--- src/rtl/alu_reg_pkg.sv ---
// Shared definitions for the ALU operand register file.
// Holds the default geometry of the register file and the operand word type
// used by the ALU bit-slices.
package alu_reg_pkg;

  localparam int ALU_WIDTH = 4;
  localparam int RF_DEPTH  = 8;
  localparam int RF_ADDR_W = 3;

  typedef logic [ALU_WIDTH-1:0] operand_t;

endpackage

--- src/rtl/alu_operand_read_port.sv ---
// One registered read port of the ALU operand register file.
// Selects a register from the flattened array, forces register 0 to zero
// when ZERO_REG=1, and registers the result toward the ALU.
// Optional write-through forwarding is built only when
// ALU_OPERAND_REGFILE_BYPASS_EN is defined.
//
// Ports:
//   clk, rst       rising-edge clock, synchronous active-high reset
//   rd_en          capture a new operand this cycle (else hold)
//   addr           register index to read
//   regs           current register array contents
//   wr_en, wd_addr, wd_data   write port (present only with bypass)
//   operand        registered operand to the ALU
import alu_reg_pkg::*;

module alu_operand_read_port #(
  parameter int WIDTH    = ALU_WIDTH,
  parameter int DEPTH    = RF_DEPTH,
  parameter int ADDR_W   = RF_ADDR_W,
  parameter int ZERO_REG = 1
) (
  input  logic                         clk,
  input  logic                         rst,
  input  logic                         rd_en,
  input  logic [ADDR_W-1:0]            addr,
  input  logic [DEPTH-1:0][WIDTH-1:0]  regs,
`ifdef ALU_OPERAND_REGFILE_BYPASS_EN
  input  logic                         wr_en,
  input  logic [ADDR_W-1:0]            wd_addr,
  input  logic [WIDTH-1:0]             wd_data,
`endif
  output logic [WIDTH-1:0]             operand
);

  logic             is_zero_reg;
  logic [WIDTH-1:0] rd_word;

  assign is_zero_reg = (ZERO_REG != 0) && (addr == '0);

  always_comb begin
    rd_word = regs[addr];
    if (is_zero_reg) begin
      rd_word = '0;
    end
`ifdef ALU_OPERAND_REGFILE_BYPASS_EN
    // Forward the result being written this cycle; register 0 is never
    // forwarded because the write to it is discarded.
    if (wr_en && (wd_addr == addr) && !is_zero_reg) begin
      rd_word = wd_data;
    end
`endif
  end

  always_ff @(posedge clk) begin
    if (rst) begin
      operand <= '0;
    end else if (rd_en) begin
      operand <= rd_word;
    end
  end

endmodule

--- src/rtl/alu_operand_regfile.sv ---
// Register file feeding the ALU bit-slices (including MOV).
// Holds DEPTH registers of WIDTH bits, one write port for the ALU result and
// two registered read ports producing R1/R2 with a one-cycle latency.
// Optional feature: define ALU_OPERAND_REGFILE_BYPASS_EN to forward a
// same-cycle write to the read ports; otherwise reads see the old contents.
//
// Ports:
//   clk, rst              rising-edge clock, synchronous active-high reset
//   rd_en                 capture a new operand pair this cycle
//   rs1_addr, rs2_addr    source register indices
//   R1, R2                registered operands (R2 feeds MOV)
//   operand_valid         R1/R2 were updated at the last edge
//   wr_en                 write the ALU result this cycle
//   wd_addr, wd_data      destination index and result value
//   wr_ack                write committed at the last edge
import alu_reg_pkg::*;

module alu_operand_regfile #(
  parameter int WIDTH    = ALU_WIDTH,
  parameter int DEPTH    = RF_DEPTH,
  parameter int ADDR_W   = RF_ADDR_W,
  parameter int ZERO_REG = 1
) (
  input  logic              clk,
  input  logic              rst,
  input  logic              rd_en,
  input  logic [ADDR_W-1:0] rs1_addr,
  input  logic [ADDR_W-1:0] rs2_addr,
  output logic [WIDTH-1:0]  R1,
  output logic [WIDTH-1:0]  R2,
  output logic              operand_valid,
  input  logic              wr_en,
  input  logic [ADDR_W-1:0] wd_addr,
  input  logic [WIDTH-1:0]  wd_data,
  output logic              wr_ack
);

  logic [DEPTH-1:0][WIDTH-1:0] regs;
  logic                        wr_commit;

  // A write to register 0 is acknowledged but leaves the array unchanged.
  assign wr_commit = wr_en && !((ZERO_REG != 0) && (wd_addr == '0));

  always_ff @(posedge clk) begin
    if (rst) begin
      regs          <= '0;
      wr_ack        <= 1'b0;
      operand_valid <= 1'b0;
    end else begin
      if (wr_commit) begin
        regs[wd_addr] <= wd_data;
      end
      wr_ack        <= wr_en;
      operand_valid <= rd_en;
    end
  end

  alu_operand_read_port #(
    .WIDTH    (WIDTH),
    .DEPTH    (DEPTH),
    .ADDR_W   (ADDR_W),
    .ZERO_REG (ZERO_REG)
  ) u_port1 (
    .clk     (clk),
    .rst     (rst),
    .rd_en   (rd_en),
    .addr    (rs1_addr),
    .regs    (regs),
`ifdef ALU_OPERAND_REGFILE_BYPASS_EN
    .wr_en   (wr_en),
    .wd_addr (wd_addr),
    .wd_data (wd_data),
`endif
    .operand (R1)
  );

  alu_operand_read_port #(
    .WIDTH    (WIDTH),
    .DEPTH    (DEPTH),
    .ADDR_W   (ADDR_W),
    .ZERO_REG (ZERO_REG)
  ) u_port2 (
    .clk     (clk),
    .rst     (rst),
    .rd_en   (rd_en),
    .addr    (rs2_addr),
    .regs    (regs),
`ifdef ALU_OPERAND_REGFILE_BYPASS_EN
    .wr_en   (wr_en),
    .wd_addr (wd_addr),
    .wd_data (wd_data),
`endif
    .operand (R2)
  );

endmodule

--- config.mk ---
export PLATFORM = ihp-sg13g2
export DESIGN_NAME = alu_operand_regfile
export DESIGN_NICKNAME = d
export VERILOG_FILES = /design/src/rtl/alu_reg_pkg.sv /design/src/rtl/alu_operand_read_port.sv /design/src/rtl/alu_operand_regfile.sv
export SDC_FILE = /design/constraint.sdc
export NUM_CORES = 1
export LEC_CHECK = 0
export BUFFER_PORTS_ARGS = -buffer_cell sg13g2_buf_2
export CORE_UTILIZATION = 52
export CTS_BUF_LIST = sg13g2_buf_4
export CTS_CLUSTER_SIZE = 7
export DETAILED_ROUTE_END_ITERATION = 10
export GPL_TIMING_DRIVEN = 0
export HOLD_SLACK_MARGIN = 0.06
export PLACE_DENSITY = 0.77
export SETUP_SLACK_MARGIN = 0.05
export SYNTH_ARGS = -nofsm -noshare
export SYNTH_HDL_FRONTEND = slang
export SYNTH_SLANG_ARGS = --single-unit
--- constraint.sdc ---
create_clock -name clk -period 0.8 [get_ports clk]
set_clock_uncertainty 0.05 [all_clocks]
set_input_delay 0.08 -clock clk [delete_from_list [all_inputs] [get_ports clk]]
set_output_delay 0.08 -clock clk [all_outputs]
set_load 0.05 [all_outputs]
--- ihp-sg13g2_excerpts/config.mk ---
# Some lines of ihp-sg13g2/config.mk
# A value set with ?= is a default, which the design's own settings replace.
export DONT_USE_CELLS += \
sg13g2_lgcp_1 \
sg13g2_sighold \
sg13g2_slgcp_1 \
sg13g2_dfrbp_2
export CORE_MARGIN ?= 17.5
export PLACE_DENSITY ?= 0.65
export MIN_ROUTING_LAYER    ?= Metal2
export MAX_ROUTING_LAYER    ?= Metal5
--- ihp-sg13g2_excerpts/tech.lef ---
# Some lines of ihp-sg13g2/lef/sg13g2_tech.lef
LAYER Metal2
  TYPE ROUTING ;
  DIRECTION VERTICAL ;
  PITCH 0.48 ;
  WIDTH 0.20 ;
END Metal2
LAYER Metal3
  TYPE ROUTING ;
  DIRECTION HORIZONTAL ;
  PITCH 0.42 ;
  WIDTH 0.20 ;
END Metal3
LAYER Metal4
  TYPE ROUTING ;
  DIRECTION VERTICAL ;
  PITCH 0.48 ;
  WIDTH 0.20 ;
END Metal4
LAYER Metal5
  TYPE ROUTING ;
  DIRECTION HORIZONTAL ;
  PITCH 0.42 ;
  WIDTH 0.20 ;
END Metal5
# Some lines of ihp-sg13g2/lef/sg13g2_stdcell.lef
SITE CoreSite
  CLASS CORE ;
  SIZE 0.48 BY 3.78 ;
END CoreSite
--- ihp-sg13g2_excerpts/setRC.tcl ---
# Some lines of ihp-sg13g2/setRC.tcl
# kohm/um and pF/um, for estimates until the routed wires are extracted.
set_layer_rc -layer Metal2 -resistance 2.53519E-03 -capacitance 1.69121E-04
set_layer_rc -layer Metal3 -resistance 1.54329E-03 -capacitance 1.82832E-04
set_layer_rc -layer Metal4 -resistance 6.31424E-04 -capacitance 1.66454E-04
set_layer_rc -layer Metal5 -resistance 6.84051E-04 -capacitance 8.57431E-05
set_wire_rc -signal -resistance 2.07259E-03 -capacitance 1.73072E-04
set_wire_rc -clock -resistance 2.48603E-03 -capacitance 1.44812E-04
--- ihp-sg13g2_excerpts/cells.lib ---
/* Excerpt of the cell library that the flow read, with its values unchanged. Cells: for some kinds
   of gate, the type with the most total area after synthesis of run 1. Some cells of the worst
   setup path after synthesis of run 1 are included. Delay tables are given for some arcs of that
   path, cut to the rows and columns near its slews and loads. Where several tables fit an arc's
   edges, the slowest sets its delay; tables that set no delay on this path are left out. Other
   cells, attributes and tables are omitted. */
/* ihp-sg13g2/lib/sg13g2_stdcell_typ_1p20V_25C.lib */
library (sg13g2_stdcell_typ_1p20V_25C) {
  delay_model : table_lookup;
  capacitive_load_unit (1,pf);
  leakage_power_unit : "1pW";
  time_unit : "1ns";
  voltage_unit : "1V";
  nom_temperature : 25;
  nom_voltage : 1.2;
  operating_conditions (sg13g2_stdcell_typ_1p20V_25C) {
    process : 1;
    temperature : 25;
    voltage : 1.2;
  }
  lu_table_template (TIMING_DELAY_7x7ds1) {
    variable_1 : input_net_transition;
    variable_2 : total_output_net_capacitance;
  }
  cell (sg13g2_a21oi_1) {
    area : 9.072;
    pin (Y) {
      direction : "output";
      function : "!((A1*A2)+B1)";
      max_capacitance : 0.3;
      timing () {
        related_pin : "A2";
        timing_sense : negative_unate;
        timing_type : combinational;
        cell_rise (TIMING_DELAY_7x7ds1) {
          index_1 ("0.0186, 0.0966");
          index_2 ("0.001, 0.0234");
          values ( \
            "0.0549455, 0.186451", \
            "0.0831245, 0.219637" \
          );
        }
      }
    }
    pin (A1) {
      direction : "input";
      capacitance : 0.00301392;
    }
    pin (A2) {
      direction : "input";
      capacitance : 0.00304949;
    }
    pin (B1) {
      direction : "input";
      capacitance : 0.00287829;
    }
  }
  cell (sg13g2_a221oi_1) {
    area : 14.5152;
    cell_leakage_power : 157.856;
    pin (Y) {
      direction : "output";
      function : "!((A1*A2)+(B1*B2)+C1)";
      max_capacitance : 0.3;
    }
    pin (A1) {
      direction : "input";
      capacitance : 0.00296655;
    }
    pin (A2) {
      direction : "input";
      capacitance : 0.00300247;
    }
    pin (B1) {
      direction : "input";
      capacitance : 0.00292453;
    }
    pin (B2) {
      direction : "input";
      capacitance : 0.00302059;
    }
    pin (C1) {
      direction : "input";
      capacitance : 0.0028559;
    }
  }
  cell (sg13g2_buf_4) {
    area : 14.5152;
    cell_leakage_power : 337.354;
    pin (X) {
      direction : "output";
      function : "A";
      max_capacitance : 1.2;
      timing () {
        related_pin : "A";
        timing_sense : positive_unate;
        timing_type : combinational;
        cell_rise (TIMING_DELAY_7x7ds1) {
          index_1 ("0.0186, 0.0966");
          index_2 ("0.001, 0.0936");
          values ( \
            "0.0708627, 0.146472", \
            "0.112562, 0.189354" \
          );
        }
      }
    }
    pin (A) {
      direction : "input";
      capacitance : 0.00370215;
    }
  }
  cell (sg13g2_dfrbpq_1) {
    area : 48.9888;
    cell_leakage_power : 510.516;
    pin (Q) {
      direction : "output";
      function : "IQ";
      max_capacitance : 0.3;
    }
    pin (CLK) {
      direction : "input";
      capacitance : 0.00276968;
    }
    pin (D) {
      direction : "input";
      capacitance : 0.00141962;
    }
    pin (RESET_B) {
      direction : "input";
      capacitance : 0.00508666;
    }
    ff (IQ,IQN) {
      clear : "RESET_B'";
      clocked_on : "CLK";
      next_state : "D";
    }
  }
  cell (sg13g2_mux2_1) {
    area : 18.144;
    cell_leakage_power : 246.339;
    pin (X) {
      direction : "output";
      function : "(!S*A0)+(S*A1)";
      max_capacitance : 0.3;
      timing () {
        related_pin : "S";
        timing_sense : negative_unate;
        timing_type : combinational;
        when : "(A0 * !A1)";
        cell_fall (TIMING_DELAY_7x7ds1) {
          index_1 ("0.0186, 0.0966");
          index_2 ("0.001, 0.0234");
          values ( \
            "0.138607, 0.204684", \
            "0.171992, 0.237997" \
          );
        }
      }
    }
    pin (A0) {
      direction : "input";
      capacitance : 0.00278055;
    }
    pin (A1) {
      direction : "input";
      capacitance : 0.00288461;
    }
    pin (S) {
      direction : "input";
      capacitance : 0.00505031;
    }
  }
  cell (sg13g2_mux4_1) {
    area : 38.1024;
    pin (X) {
      direction : "output";
      function : "(A0*(!S0*!S1))+(A1*(S0*!S1))+(A2*(!S0*S1))+(A3*(S0*S1))";
      max_capacitance : 0.3;
      timing () {
        related_pin : "A3";
        timing_sense : positive_unate;
        timing_type : combinational;
        cell_fall (TIMING_DELAY_7x7ds1) {
          index_1 ("0.0186, 0.0966");
          index_2 ("0.001, 0.0234");
          values ( \
            "0.171646, 0.252591", \
            "0.202228, 0.283032" \
          );
        }
      }
    }
    pin (A0) {
      direction : "input";
      capacitance : 0.0027824;
    }
    pin (A1) {
      direction : "input";
      capacitance : 0.00275974;
    }
    pin (A2) {
      direction : "input";
      capacitance : 0.00278105;
    }
    pin (A3) {
      direction : "input";
      capacitance : 0.00284281;
    }
    pin (S0) {
      direction : "input";
      capacitance : 0.00824878;
    }
    pin (S1) {
      direction : "input";
      capacitance : 0.00501805;
    }
  }
  cell (sg13g2_nor2_1) {
    area : 7.2576;
    pin (Y) {
      direction : "output";
      function : "!(A+B)";
      max_capacitance : 0.3;
      timing () {
        related_pin : "B";
        timing_sense : negative_unate;
        timing_type : combinational;
        cell_fall (TIMING_DELAY_7x7ds1) {
          index_1 ("0.0186, 0.0966");
          index_2 ("0.001, 0.0234");
          values ( \
            "0.0219387, 0.0737406", \
            "0.0431965, 0.119781" \
          );
        }
      }
    }
    pin (A) {
      direction : "input";
      capacitance : 0.00304068;
    }
    pin (B) {
      direction : "input";
      capacitance : 0.00291906;
    }
  }
  cell (sg13g2_nor2b_1) {
    area : 9.072;
    cell_leakage_power : 130.258;
    pin (Y) {
      direction : "output";
      function : "!(A+!B_N)";
      max_capacitance : 0.3;
    }
    pin (A) {
      direction : "input";
      capacitance : 0.00292348;
    }
    pin (B_N) {
      direction : "input";
      capacitance : 0.00226593;
    }
  }
}
Use of the excerpt's cells after synthesis of run 1

Cells by type:

| cell             | number | total area (µm²) |
|---|---|---|
| dfrbpq_1         | 38     | 1861.6 |
| mux2_1           | 44     | 798.3 |
| nor2b_1          | 35     | 317.5 |
| mux4_1           | 5      | 190.5 |
| a221oi_1         | 10     | 145.2 |
| buf_4            | 4      | 58.1 |
| a21oi_1          | 5      | 45.4 |
| nor2_1           | 2      | 14.5 |
| other types (18) | 41     | 415.3 |
| all cells        | 184    | 3846.3 |

Worst setup path after synthesis of run 1, arc by arc

Ideal clock, no wire load.

Path type: input-to-reg
Arrival at the input port: 0.0800 ns

Arcs:

| cell    | pins    | edges        | slew at the input (ns) | fanout | output load (pF) | cell delay (ns) |
|---|---|---|---|---|---|---|
| buf_4   | A -> X  | rise -> rise | 0.0000                 | 10     | 0.0401           | 0.0927 |
| mux2_1  | S -> X  | rise -> fall | 0.0557                 | 1      | 0.0028           | 0.1598 |
| mux4_1  | A3 -> X | fall -> fall | 0.0350                 | 1      | 0.0030           | 0.1853 |
| a21oi_1 | A2 -> Y | fall -> rise | 0.0386                 | 1      | 0.0030           | 0.0740 |
| nor2_1  | B -> Y  | rise -> fall | 0.0536                 | 1      | 0.0014           | 0.0327 |

Data arrival time: 0.6244 ns
Required time: 0.6318 ns
Setup slack: 0.0074 ns

==> summary.md, run 1 <==
| Metric | Value |
|---|---|
| Status | finished clean |
| Post-layout minimum cycle time | 0.795 ns |
| Synth cell types | 26 |
| Clock buffer depth | 2 |
| CP max stage cell | dfrbpq_2 |
| Cell area after synthesis | 3850 µm² |
| Root Buffer | buf_4 |
| Wl on Metal2 | 3860 µm |
| Die width | around 120 µm |
| Number of synthesized register bits | 38 |
| Worst-margin pin slew | 0.238 ns |
| CTS tree | built |
| Sequential fraction of the synthesis area | 48.4% |
| Wire per inst | 25.2 µm |
| First-pass GRT wire length | roughly 11000 µm |
| Final setup fails | 0 |
| MaxCap Viol Count | 0 |
| Leakage | 173 nW |
| Placed Area | ~4400 µm² |
| F_max | 1260 MHz |
| Final non-filler cell area | about 4800 µm² |
| Antenna violations before repair | 0 |
| Die area | around 15000 µm² |
| RSZ-0062 raised after global routing | yes |
| H-tree levels | 3 |
| Fin crit share | 99.4% |
| Most common cell after layout, fill and taps aside | mux2_1 |
| DRC viols | 0 |
| Routed Antenna Nets | 0 |
| CP Launch Type | flop |
| Flip-flop and latch area | 1900 µm² |
| Compound-Gate Fraction of Synth Area | approximately 6.4% |
| Multi-input gate area | 1790 µm² |
| Number of synthesis warnings | 1 |
| WL Metal4 | approximately 160 µm |
| DR vias/cell | 5.66 |
| Commonest cells after routing, fill and taps aside | mux2_1 (44), tiehi (38), nor2b_1 (35), buf_2 (25), dfrbpq_2 (22) |
| Critical Path RT | 0.84 ns |
| Slowest stage delay, CP | ~0.20 ns |
| # fillers | 345 |
| Worst Path Max Fanout | 3 |
| Min-delay worst type | input pin to flop |
| Drt first-iter violations | between 90 and 100 |
| Worst path cell trace | mux2_1, a22oi_1, or2_1, a221oi_1 |
| Die Ht | 121 µm |
| Setup ws final | 0.00507 ns |
| DP HPWL | between 5000 and 6000 µm |
| CP Capture Type | flop |
| CTS clk-pin slew, worst paths | 0.04 ns |
| Slew Limit Fails | 0 |
| Place WS | -0.392 ns |
| Power Density | 818 nW/µm² |
| Placeable Area | between 7000 and 8000 µm² |
| Worst Setup Path Type | flop to flop |
| Metal3 WL | around 3000 µm |
| Cells after synthesis | ~180 |
| Mux cell area share after synthesis | 25.7% |
| Largest family of logic cells by synthesized area | multiplexers |
| Largest net degree at the start of global routing | 9 |
| Simple-gate portion of the synthesized area | between 10% and 20% |
| Xor/xnor cell area share of the yosys netlist | 0% |
| Setup TNS | 0 ns |
| Fin nets | 297 |
| Top Layer Used | Metal4 |
| CTS buffer count | 9 |
| CTS Sinks | 38 |
| Max-fanout violation count | 0 |
| 1st-pass router iterations | 4 |
| Initial core utilization | 54.1% |
| Share of cells above drive strength 1 | 26.1% |
| Slew headroom | 90.5% |
| Port Buffer Count | 23 |
| Crit path arrival time | 0.83 ns |
| Cts hold-fix bufs | 3 |
| Post-Syn Area per Cell | around 21 µm² |
| Antenna cells | 0 |
| Area Overhead vs Synth | 24.4% |
| Via count | 1586 |
| FP Rows | 22 |
| Worst-skew pair later-pin latency | 0.23 ns |
| GP Congestion | 0.449 |
| Tap cells | 0 |
| Global route overflow | 0 |
| Top_reg_cell synth | dfrbpq_1 |
| VDD IR max | 5.46 mV |
| Final WL | 7050 µm |
| Vias in the first global route | 1691 |
| I/O pin cnt | 27 |
| GRT Overall Usage | 7.18% |
| Hold Violations, Final | 0 |
-- metal layers --
metal / up-vias / track usage [%]
Metal5: - / 0
Metal4: 0 / 0
Metal3: 31 / 10.7
Metal2: 704 / 19.0
Metal1: 851 / -
-- power breakdown --
part | internal [W] | switching, W
clock network | 0.000419 | 0.000429
registers | 0.00264 | 0.0000200
logic | 0.000208 | 0.000200
total | 0.00326 | 0.000650
-- metrics by stage --
stage	util, %	hold slack, ns	power, W	instances
6_report	67.3	0.0271	0.00391	280
5_1_grt	67.3	0.0167	0.00405	280
4_1_cts	67.0	0.0157	0.00393	277
3_5_place_dp	61.9	0.176	0.00305	251
3_3_place_gp	61.2	0.203	0.00304	244
2_1_floorplan	-	0.120	0.00294	221
-- layout make-up --
cell class | instances | area share, %
inverters | 8 | 1.29
clock inverters | 2 | 0.228
tie cells | 38 | 5.76
clock buffers | 9 | 2.73
flip-flops and latches | 38 | 39.7
plain buffers | 10 | 3.19
multi-input cells | 127 | 37.4
repair buffers | 48 | 9.71
-- registers in the layout, summed over array words and instances (netlist names) --
signal           flops
regs                28
operand_valid        1
u_port2.operand      4
u_port1.operand      4
wr_ack               1
-- worst paths after layout --
check / start / to / slack [ns] / cells after the start
setup / recovery: regs[5] / u_port2.operand[1] / 0.005 / 4
hold / removal: rd_en / u_port1.operand[3] / 0.03 / 3
setup reg to reg: regs[5] / u_port2.operand[1] / 0.005 / 4
hold reg to reg: u_port1.operand[0] / u_port1.operand[0] / 0.26 / 2
-- critical path, delay by kind of cell, from the launching register on --
kind	cells	cell delay (ns)
compound gates	2	0.18
flops	1	0.20
mux	1	0.11
simple gates	1	0.11
-- synth_stat cells, types with 3 or more instances --
cell type | number | area, µm²
mux2_1 | 44 | 798
dfrbpq_1 | 38 | 1860
nor2b_1 | 35 | 318
a221oi_1 | 10 | 145
inv_1 | 6 | 32.7
a21oi_1 | 5 | 45.4
a22oi_1 | 5 | 54.2
mux4_1 | 5 | 191
buf_4 | 4 | 58.1
nand2_1 | 3 | 21.8
or2_1 | 3 | 27.2
-- timing repair --
| item | 4_1_cts | 5_1_grt |
|---|---|---|
| pin swaps | 10 | 1 |
| setup endpoints to repair | 24 | 8 |
| gates resized for setup | 23 | 3 |
| setup buffers | 12 | 3 |
| hold endpoints to repair | 7 | 3 |
-- logic make-up (layout without fill, tap and decap cells) --
group           Yosys count  after routing
other cells               1             38
simple gates             58             58
mux                      49             49
buf+inv                  18             77
compound gates           20             20
flops                    38             38
No activity file was read; power rests on OpenSTA's default activity.
==> inputs of run 2 (changes only) <==
--- a/config.mk
+++ b/config.mk
@@ -5,6 +5,7 @@
 export SDC_FILE = /design/constraint.sdc
 export NUM_CORES = 1
 export LEC_CHECK = 0
+export ABC_AREA = 1
 export BUFFER_PORTS_ARGS = -buffer_cell sg13g2_buf_2
 export CORE_UTILIZATION = 52
 export CTS_BUF_LIST = sg13g2_buf_4
@@ -17,3 +18,4 @@
 export SYNTH_ARGS = -nofsm -noshare
 export SYNTH_HDL_FRONTEND = slang
 export SYNTH_SLANG_ARGS = --single-unit
+export TNS_END_PERCENT = 50
==> run 2 against run 1 <==
Compared with the run above:
- the run now ends with hold timing, setup timing unresolved
- wire length rose by 22%
- sequential power barely moved
- clock-buffer cell count did not move
- critical path depth rose by 5
- die area rose by 6.4%
- largest power group unchanged
- highest routed layer unchanged
- non-clock buffer count rose by 12
- critical path type unchanged
==> summary.md, run 2 <==
| Metric | Value |
|---|---|
| Cells after synthesis | a little over 300 |
| Fin crit share | 101% |
| Antenna violations before repair | 0 |
| Synth top area share | 44.4% |
| Place WS | -0.299 ns |
| DP HPWL | 6440 µm |
| Failing checks | hold timing, setup timing |
| Clock buffer depth | 2 |
| Via count | about 2200 |
| CTS buffer count | 9 |
| Fin nets | 427 |
| Leakage | 185 nW |
| R2R Path End | u_port2.operand[0] |
| CTS clk-pin slew, worst paths | 0.04 ns |
| F_max | 1230 MHz |
| Min-delay worst type | input pin to flop |
| Max-fanout violation count | 0 |
| Synth top area cells | dfrbpq_1 (44%), nand2_1 (14%), a21oi_1 (8.0%), o21ai_1 (7.6%), nand3_1 (5.6%) |
| Port Buffer Count | 23 |
| Vias in the first global route | between 2000 and 2500 |
| Final WL | 8610 µm |
| I/O pin cnt | 27 |
| GRT Overall Usage | 7.82% |
| Die width | 125 µm |
| Crit path arrival time | 0.87 ns |
| Regs by FF count | regs x28, u_port1.operand x4, u_port2.operand x4 |
| Placeable Area | 7760 µm² |
| RR Startpoint | regs[24] |
| VDD IR max | 11.1 mV |
| H-tree levels | 3 |
| Largest Register | regs |
| Post-Syn Area per Cell | between 10 and 15 µm² |
| Synth area leader | dfrbpq_1 |
| Worst Setup Path Type | flop to flop |
| Compound-Gate Fraction of Synth Area | 16.3% |
| Worst-skew pair later-pin latency | 0.23 ns |
| Power Density | 772 nW/µm² |
| Xor/xnor cell area share of the yosys netlist | 0% |
| Post-layout minimum cycle time | 0.811 ns |
| Antenna cells | 0 |
| Sequential fraction of the synthesis area | 44.4% |
| Commonest cells after routing, fill and taps aside | nand2_1 (57), tiehi (38), buf_2 (37), o21ai_1 (35), a21oi_1 (34) |
| DR vias/cell | 5.40 |
| GP Congestion | 0.491 |
| DRC viols | 0 |
| Largest family of logic cells by synthesized area | simple AND/OR/NAND/NOR gates |
| Synth cell count leaders | nand2_1 (81), dfrbpq_1 (38), a21oi_1 (37) |
| 1st-pass router iterations | 4 |
| CP Capture Type | flop |
| FP Rows | 23 |
| Worst-margin pin slew | 0.240 ns |
| Multi-input gate area | 1920 µm² |
| Worst Path Max Fanout | 2 |
| Top_reg_cell synth | dfrbpq_1 |
| Tap cells | 0 |
| Synth cell types | 20 |
| Global route overflow | 0 |
| Cell area after synthesis | around 4200 µm² |
| Max reg flops | 28 |
| DP Cell Count | 380 |
| Largest net degree at the start of global routing | 9 |
| MaxCap Viol Count | 0 |
| # fillers | 391 |
| CTS tree | built |
| Slew headroom | 90.4% |
| CTS Sinks | 38 |
| CP Launch Type | flop |
| Critical Path RT | ~0.86 ns |
| Drt first-iter violations | 191 |
| RSZ-0062 raised after global routing | yes |
| Setup ws final | -0.0107 ns |
| Mux cell area share after synthesis | 0% |
| Hold Slack | -0.0228 ns |
| Hold endpoint | u_port1.operand[1] |
| Count leader, synth | nand2_1 |
| Routed Antenna Nets | 0 |
| Final setup fails | 2 |
| FF-to-FF path depth | 9 |
| Area Overhead vs Synth | 26.0% |
| Min-delay src | rst |
| Share of cells above drive strength 1 | about a third |
| Hold Violations, Final | 4 |
| Die area | between 15000 and 20000 µm² |
| Wire per inst | approximately 21 µm |
| Cell count of the worst hold path | 2 |
| Number of synthesized register bits | 38 |
| R2r setup slk | -0.01 ns |
| Flip-flop and latch area | about 1900 µm² |
| Status | finished, violations left |
| Number of synthesis warnings | 1 |
| Most common cell after layout, fill and taps aside | nand2_1 |
| Initial core utilization | 54.0% |
| Slew Limit Fails | 0 |
| Root Buffer | buf_4 |
| Die Ht | 125 µm |
| Simple-gate portion of the synthesized area | 26.3% |
| Final non-filler cell total | 410 |
| First-pass GRT wire length | between 10000 and 15000 µm |
-- run 2: cell count changes after synthesis, moves of 7 or more --
cell	change
a221oi_1	-10
nand2_2	+7
a21oi_1	+32
nor2b_1	-30
mux2_1	-44
nand3_1	+24
o21ai_1	+35
nor2_1	+13
buf_2	+9
nand2_1	+78
inv_1	+26
-- run 2: kinds of logic (layout without fill, tap and decap cells) --
family	after synthesis	after routing
AND/OR/NAND/NOR	138	138
flip-flops	38	38
AO/OA/AOI/OAI	74	74
buffers and inverters	58	122
other	1	38
-- run 2: cell type report --
type                    instances  share of cell area, %
flip-flops and latches         38                   35.5
plain buffers                  17                   5.25
repair buffers                 53                   9.61
clock buffers                   9                   2.47
tie cells                      38                   5.22
inverters                      41                   5.32
clock inverters                 2                  0.206
multi-input cells             212                   36.4
-- run 2: metrics by stage --
stage	hold WS, ns	utilization [%]	power (W)	setup TNS, ns	cell area, µm²
6_report	-0.0228	68.1	0.00408	-0.0146	5290
5_1_grt	-0.0305	68.1	0.00424	-0.264	5290
4_1_cts	-0.0208	65.7	0.00405	0	5100
3_5_place_dp	0.204	61.2	0.00319	-5.54	4750
3_3_place_gp	0.197	60.2	0.00316	-0.319	4670
2_1_floorplan	0.0799	-	0.00303	0	4460
-- run 2: how the worst max path moves through the flow --
stage                start                  to  slack (ns)  cells after the start
6_report          regs[24]  u_port2.operand[0]       -0.01                      9
5_1_grt           regs[25]  u_port1.operand[1]       -0.07                      8
4_1_cts           regs[10]  u_port1.operand[2]       0.003                      7
3_5_place_dp   rs2_addr[2]  u_port2.operand[1]       -0.30                     11
3_3_place_gp   rs2_addr[2]  u_port2.operand[2]       -0.08                     11
2_1_floorplan     regs[26]  u_port1.operand[2]        0.11                      8
-- run 2: critical path: stages, from the launching register on --
cell and delay, ns:
dfrbpq_2 0.19, buf_1 0.09, nand2_2 0.05, nand2_2 0.04, nand2_1 0.05, nand2_1 0.05
nand2_1 0.05, nand2_1 0.05, nor2_2 0.04, nor2_1 0.05
-- run 2: timing repair --
action                                  CTS  global route
setup buffers                            10             5
endpoints found under the setup margin   13            27
hold buffers                              4             1
hold endpoints to repair                  7             5
pin swaps                                 5            16
gates resized for setup                  23            45
-- run 2: power breakdown --
group	switching [W]	total [W]	internal (W)
Combinational	0.000335	0.000548	0.000213
Sequential	0.0000280	0.00269	0.00267
Clock	0.000417	0.000836	0.000419
-- run 2: metal layers --
metal	wire [µm]	track usage, %
Metal2	4460	19.6
Metal3	3710	12.1
Metal4	442	0.613
Metal5	0	0
==> inputs of run 3 (changes only) <==
--- a/config.mk
+++ b/config.mk
@@ -9,11 +9,10 @@
 export BUFFER_PORTS_ARGS = -buffer_cell sg13g2_buf_2
 export CORE_UTILIZATION = 52
 export CTS_BUF_LIST = sg13g2_buf_4
-export CTS_CLUSTER_SIZE = 7
 export DETAILED_ROUTE_END_ITERATION = 10
 export GPL_TIMING_DRIVEN = 0
 export HOLD_SLACK_MARGIN = 0.06
-export PLACE_DENSITY = 0.77
+export PLACE_DENSITY = 0.74
 export SETUP_SLACK_MARGIN = 0.05
 export SYNTH_ARGS = -nofsm -noshare
 export SYNTH_HDL_FRONTEND = slang
==> constraint.sdc (replaced) <==
create_clock -name clk -period 1 [get_ports clk]
set_clock_uncertainty 0.05 [all_clocks]
set_input_delay 0.1 -clock clk [delete_from_list [all_inputs] [get_ports clk]]
set_output_delay 0.1 -clock clk [all_outputs]
set_load 0.05 [all_outputs]
==> run 3 against run 2 <==
Compared with the run above:
- the flow now finishes without violations
- wire length down 4.0%
- register-to-register slack better by 0.21 ns
- power down 21%
- worst hold slack better by 0.12 ns
- combinational power down 28%
- global-route usage down 0.066 points
- non-clock buffer count down 13
- critical path depth down 2
- clock-buffer cell count unchanged
- largest power group unchanged
- sequential cell count unchanged
- first-iteration DRC count down 18%
- cell count down 3.2%
==> summary.md, run 3 (synthesis gave the netlist of run 2 again) <==
| Metric | Value |
|---|---|
| Wire per inst | 20.8 µm |
| Commonest cells after routing, fill and taps aside | nand2_1 (81), dfrbpq_1 (38), tiehi (38), a21oi_1 (37), o21ai_1 (35) |
| Worst setup path endpoint | u_port2.operand[0] |
| Crit path arrival time | 0.99 ns |
| Worst-skew pair later-pin latency | roughly 0.23 ns |
| Post-layout minimum cycle time | 0.933 ns |
| Regs by FF count | regs x28, u_port1.operand x4, u_port2.operand x4 |
| Total power | 0.00323 W |
| CTS Sinks | 38 |
| Die width | 125 µm |
| FP Rows | 23 |
| Fin crit share | around 93% |
| Slew headroom | 91.1% |
| Port Buffer Count | 23 |
| Max-fanout violation count | 0 |
| 1st-pass router iterations | 4 |
| Start point of the critical path | rd_en |
| Die Ht | 125 µm |
| R2R Path End | u_port1.operand[2] |
| CTS tree | built |
| Via count | about 2200 |
| RR Startpoint | regs[26] |
| Tap cells | 0 |
| CTS buffer count | 9 |
| # fillers | between 400 and 500 |
| Vias in the first global route | 2106 |
| Power Density | 647 nW/µm² |
| Leakage | 197 nW |
| Drt first-iter violations | 156 |
| Top Layer Used | Metal4 |
| Critical Path RT | 1.06 ns |
| Die area | 15600 µm² |
| Largest net degree at the start of global routing | 9 |
| Worst Setup Path Type | input pin to flop |
| Global route overflow | 0 |
| DRC viols | 0 |
| F_max | between 1000 and 1500 MHz |
| Placeable Area | 7760 µm² |
| MaxCap Viol Count | 0 |
| CTS clk-pin slew, worst paths | 0.04 ns |
| Metal3 WL | about 3700 µm |
| Place WS | -0.129 ns |
| First-pass GRT wire length | approximately 13000 µm |
| Antenna cells | 0 |
| Wl on Metal2 | 4040 µm |
| DP HPWL | 6420 µm |
| Final WL | 8260 µm |
| Hold Violations, Final | 0 |
| Final setup fails | 0 |
| Fin nets | between 400 and 500 |
| Clock buffer depth | 2 |
| Area Overhead vs Synth | 19.0% |
| Most common cell after layout, fill and taps aside | nand2_1 |
| Routed Antenna Nets | 0 |
| Share of cells above drive strength 1 | 17.9% |
| Root Buffer | buf_4 |
| I/O pin cnt | 27 |
| VDD IR max | 11.0 mV |
| CP Capture Type | flop |
| Max reg flops | 28 |
| WL Metal4 | 511 µm |
| Multi-input gate area | 1790 µm² |
| FF-to-FF path depth | 8 |
| Worst Path Max Fanout | 8 |
| Worst-margin pin slew | between 0.2 and 0.25 ns |
| Setup ws final | roughly 0.067 ns |
| Largest Register | regs |
| DR vias/cell | 5.47 |
| Flip-flop and latch area | 1860 µm² |
| Antenna violations before repair | 0 |
| Initial core utilization | 54.0% |
| GRT Overall Usage | about 7.8% |
| Status | finished clean |
| R2r setup slk | 0.20 ns |
| H-tree levels | 3 |
| Min-delay worst type | input pin to flop |
| RSZ-0062 raised after global routing | no |
| CP Launch Type | input pin |
| Slew Limit Fails | 0 |
| GP Congestion | 0.488 |
## run 3: per-layer routing
| metal | GRT usage [%] | vias up |
|---|---|---|
| Metal2 | 19.6 | 951 |
| Metal4 | 0 | 0 |
| Metal5 | 0 | - |
| Metal3 | 12.3 | 73 |
| Metal1 | - | 1149 |
## run 3: per-stage QoR
stage / hold slack (ns) / utilization (%) / instance area [µm²] / setup TNS, ns / std cells
6_report: 0.0972 / 64.3 / 4990 / 0 / 397
5_1_grt: 0.0850 / 64.3 / 4990 / 0 / 397
4_1_cts: 0.0854 / 64.1 / 4980 / 0 / 396
3_5_place_dp: 0.221 / 61.2 / 4750 / -0.612 / 380
3_3_place_gp: 0.219 / 60.2 / 4670 / 0 / 369
2_1_floorplan: 0.0999 / - / 4460 / 0 / 346
## run 3: cell type report
| cell class | count | share of cell area, % |
|---|---|---|
| plain buffers | 17 | 5.78 |
| clock buffers | 9 | 2.62 |
| clock inverters | 2 | 0.218 |
| inverters | 41 | 5.23 |
| multi-input cells | 212 | 35.8 |
| flip-flops and latches | 38 | 37.3 |
| tie cells | 38 | 5.53 |
| repair buffers | 40 | 7.52 |
## run 3: critical path, cell delays in order
cell           delay (ns)
dlygate4sd3_1        0.34
buf_2                0.09
buf_2                0.09
buf_1                0.17
nand2_1              0.08
nor2_1               0.07
nor2_1               0.04
## run 3: report_power, final
group	internal [W]	switching (W)	total, W
Clock	0.000336	0.000351	0.000687
Sequential	0.00213	0.0000208	0.00215
Combinational	0.000148	0.000245	0.000393
## run 3: how the worst min path moves through the flow
stage | startpoint | to | cells past startpoint
2_1_floorplan | rst | u_port1.operand[2] | 1
3_3_place_gp | wr_en | wr_ack | 3
3_5_place_dp | wr_en | wr_ack | 3
4_1_cts | wd_data[3] | regs[31] | 3
5_1_grt | wd_data[3] | regs[23] | 3
6_report | wd_data[3] | regs[31] | 3
## run 3: what timing repair did
action                                 CTS  global route
endpoints found under the hold margin    6             0
hold buffers                             5             0
setup buffers                            0             1
resized for setup                        0             3
setup endpoints to repair                0            17
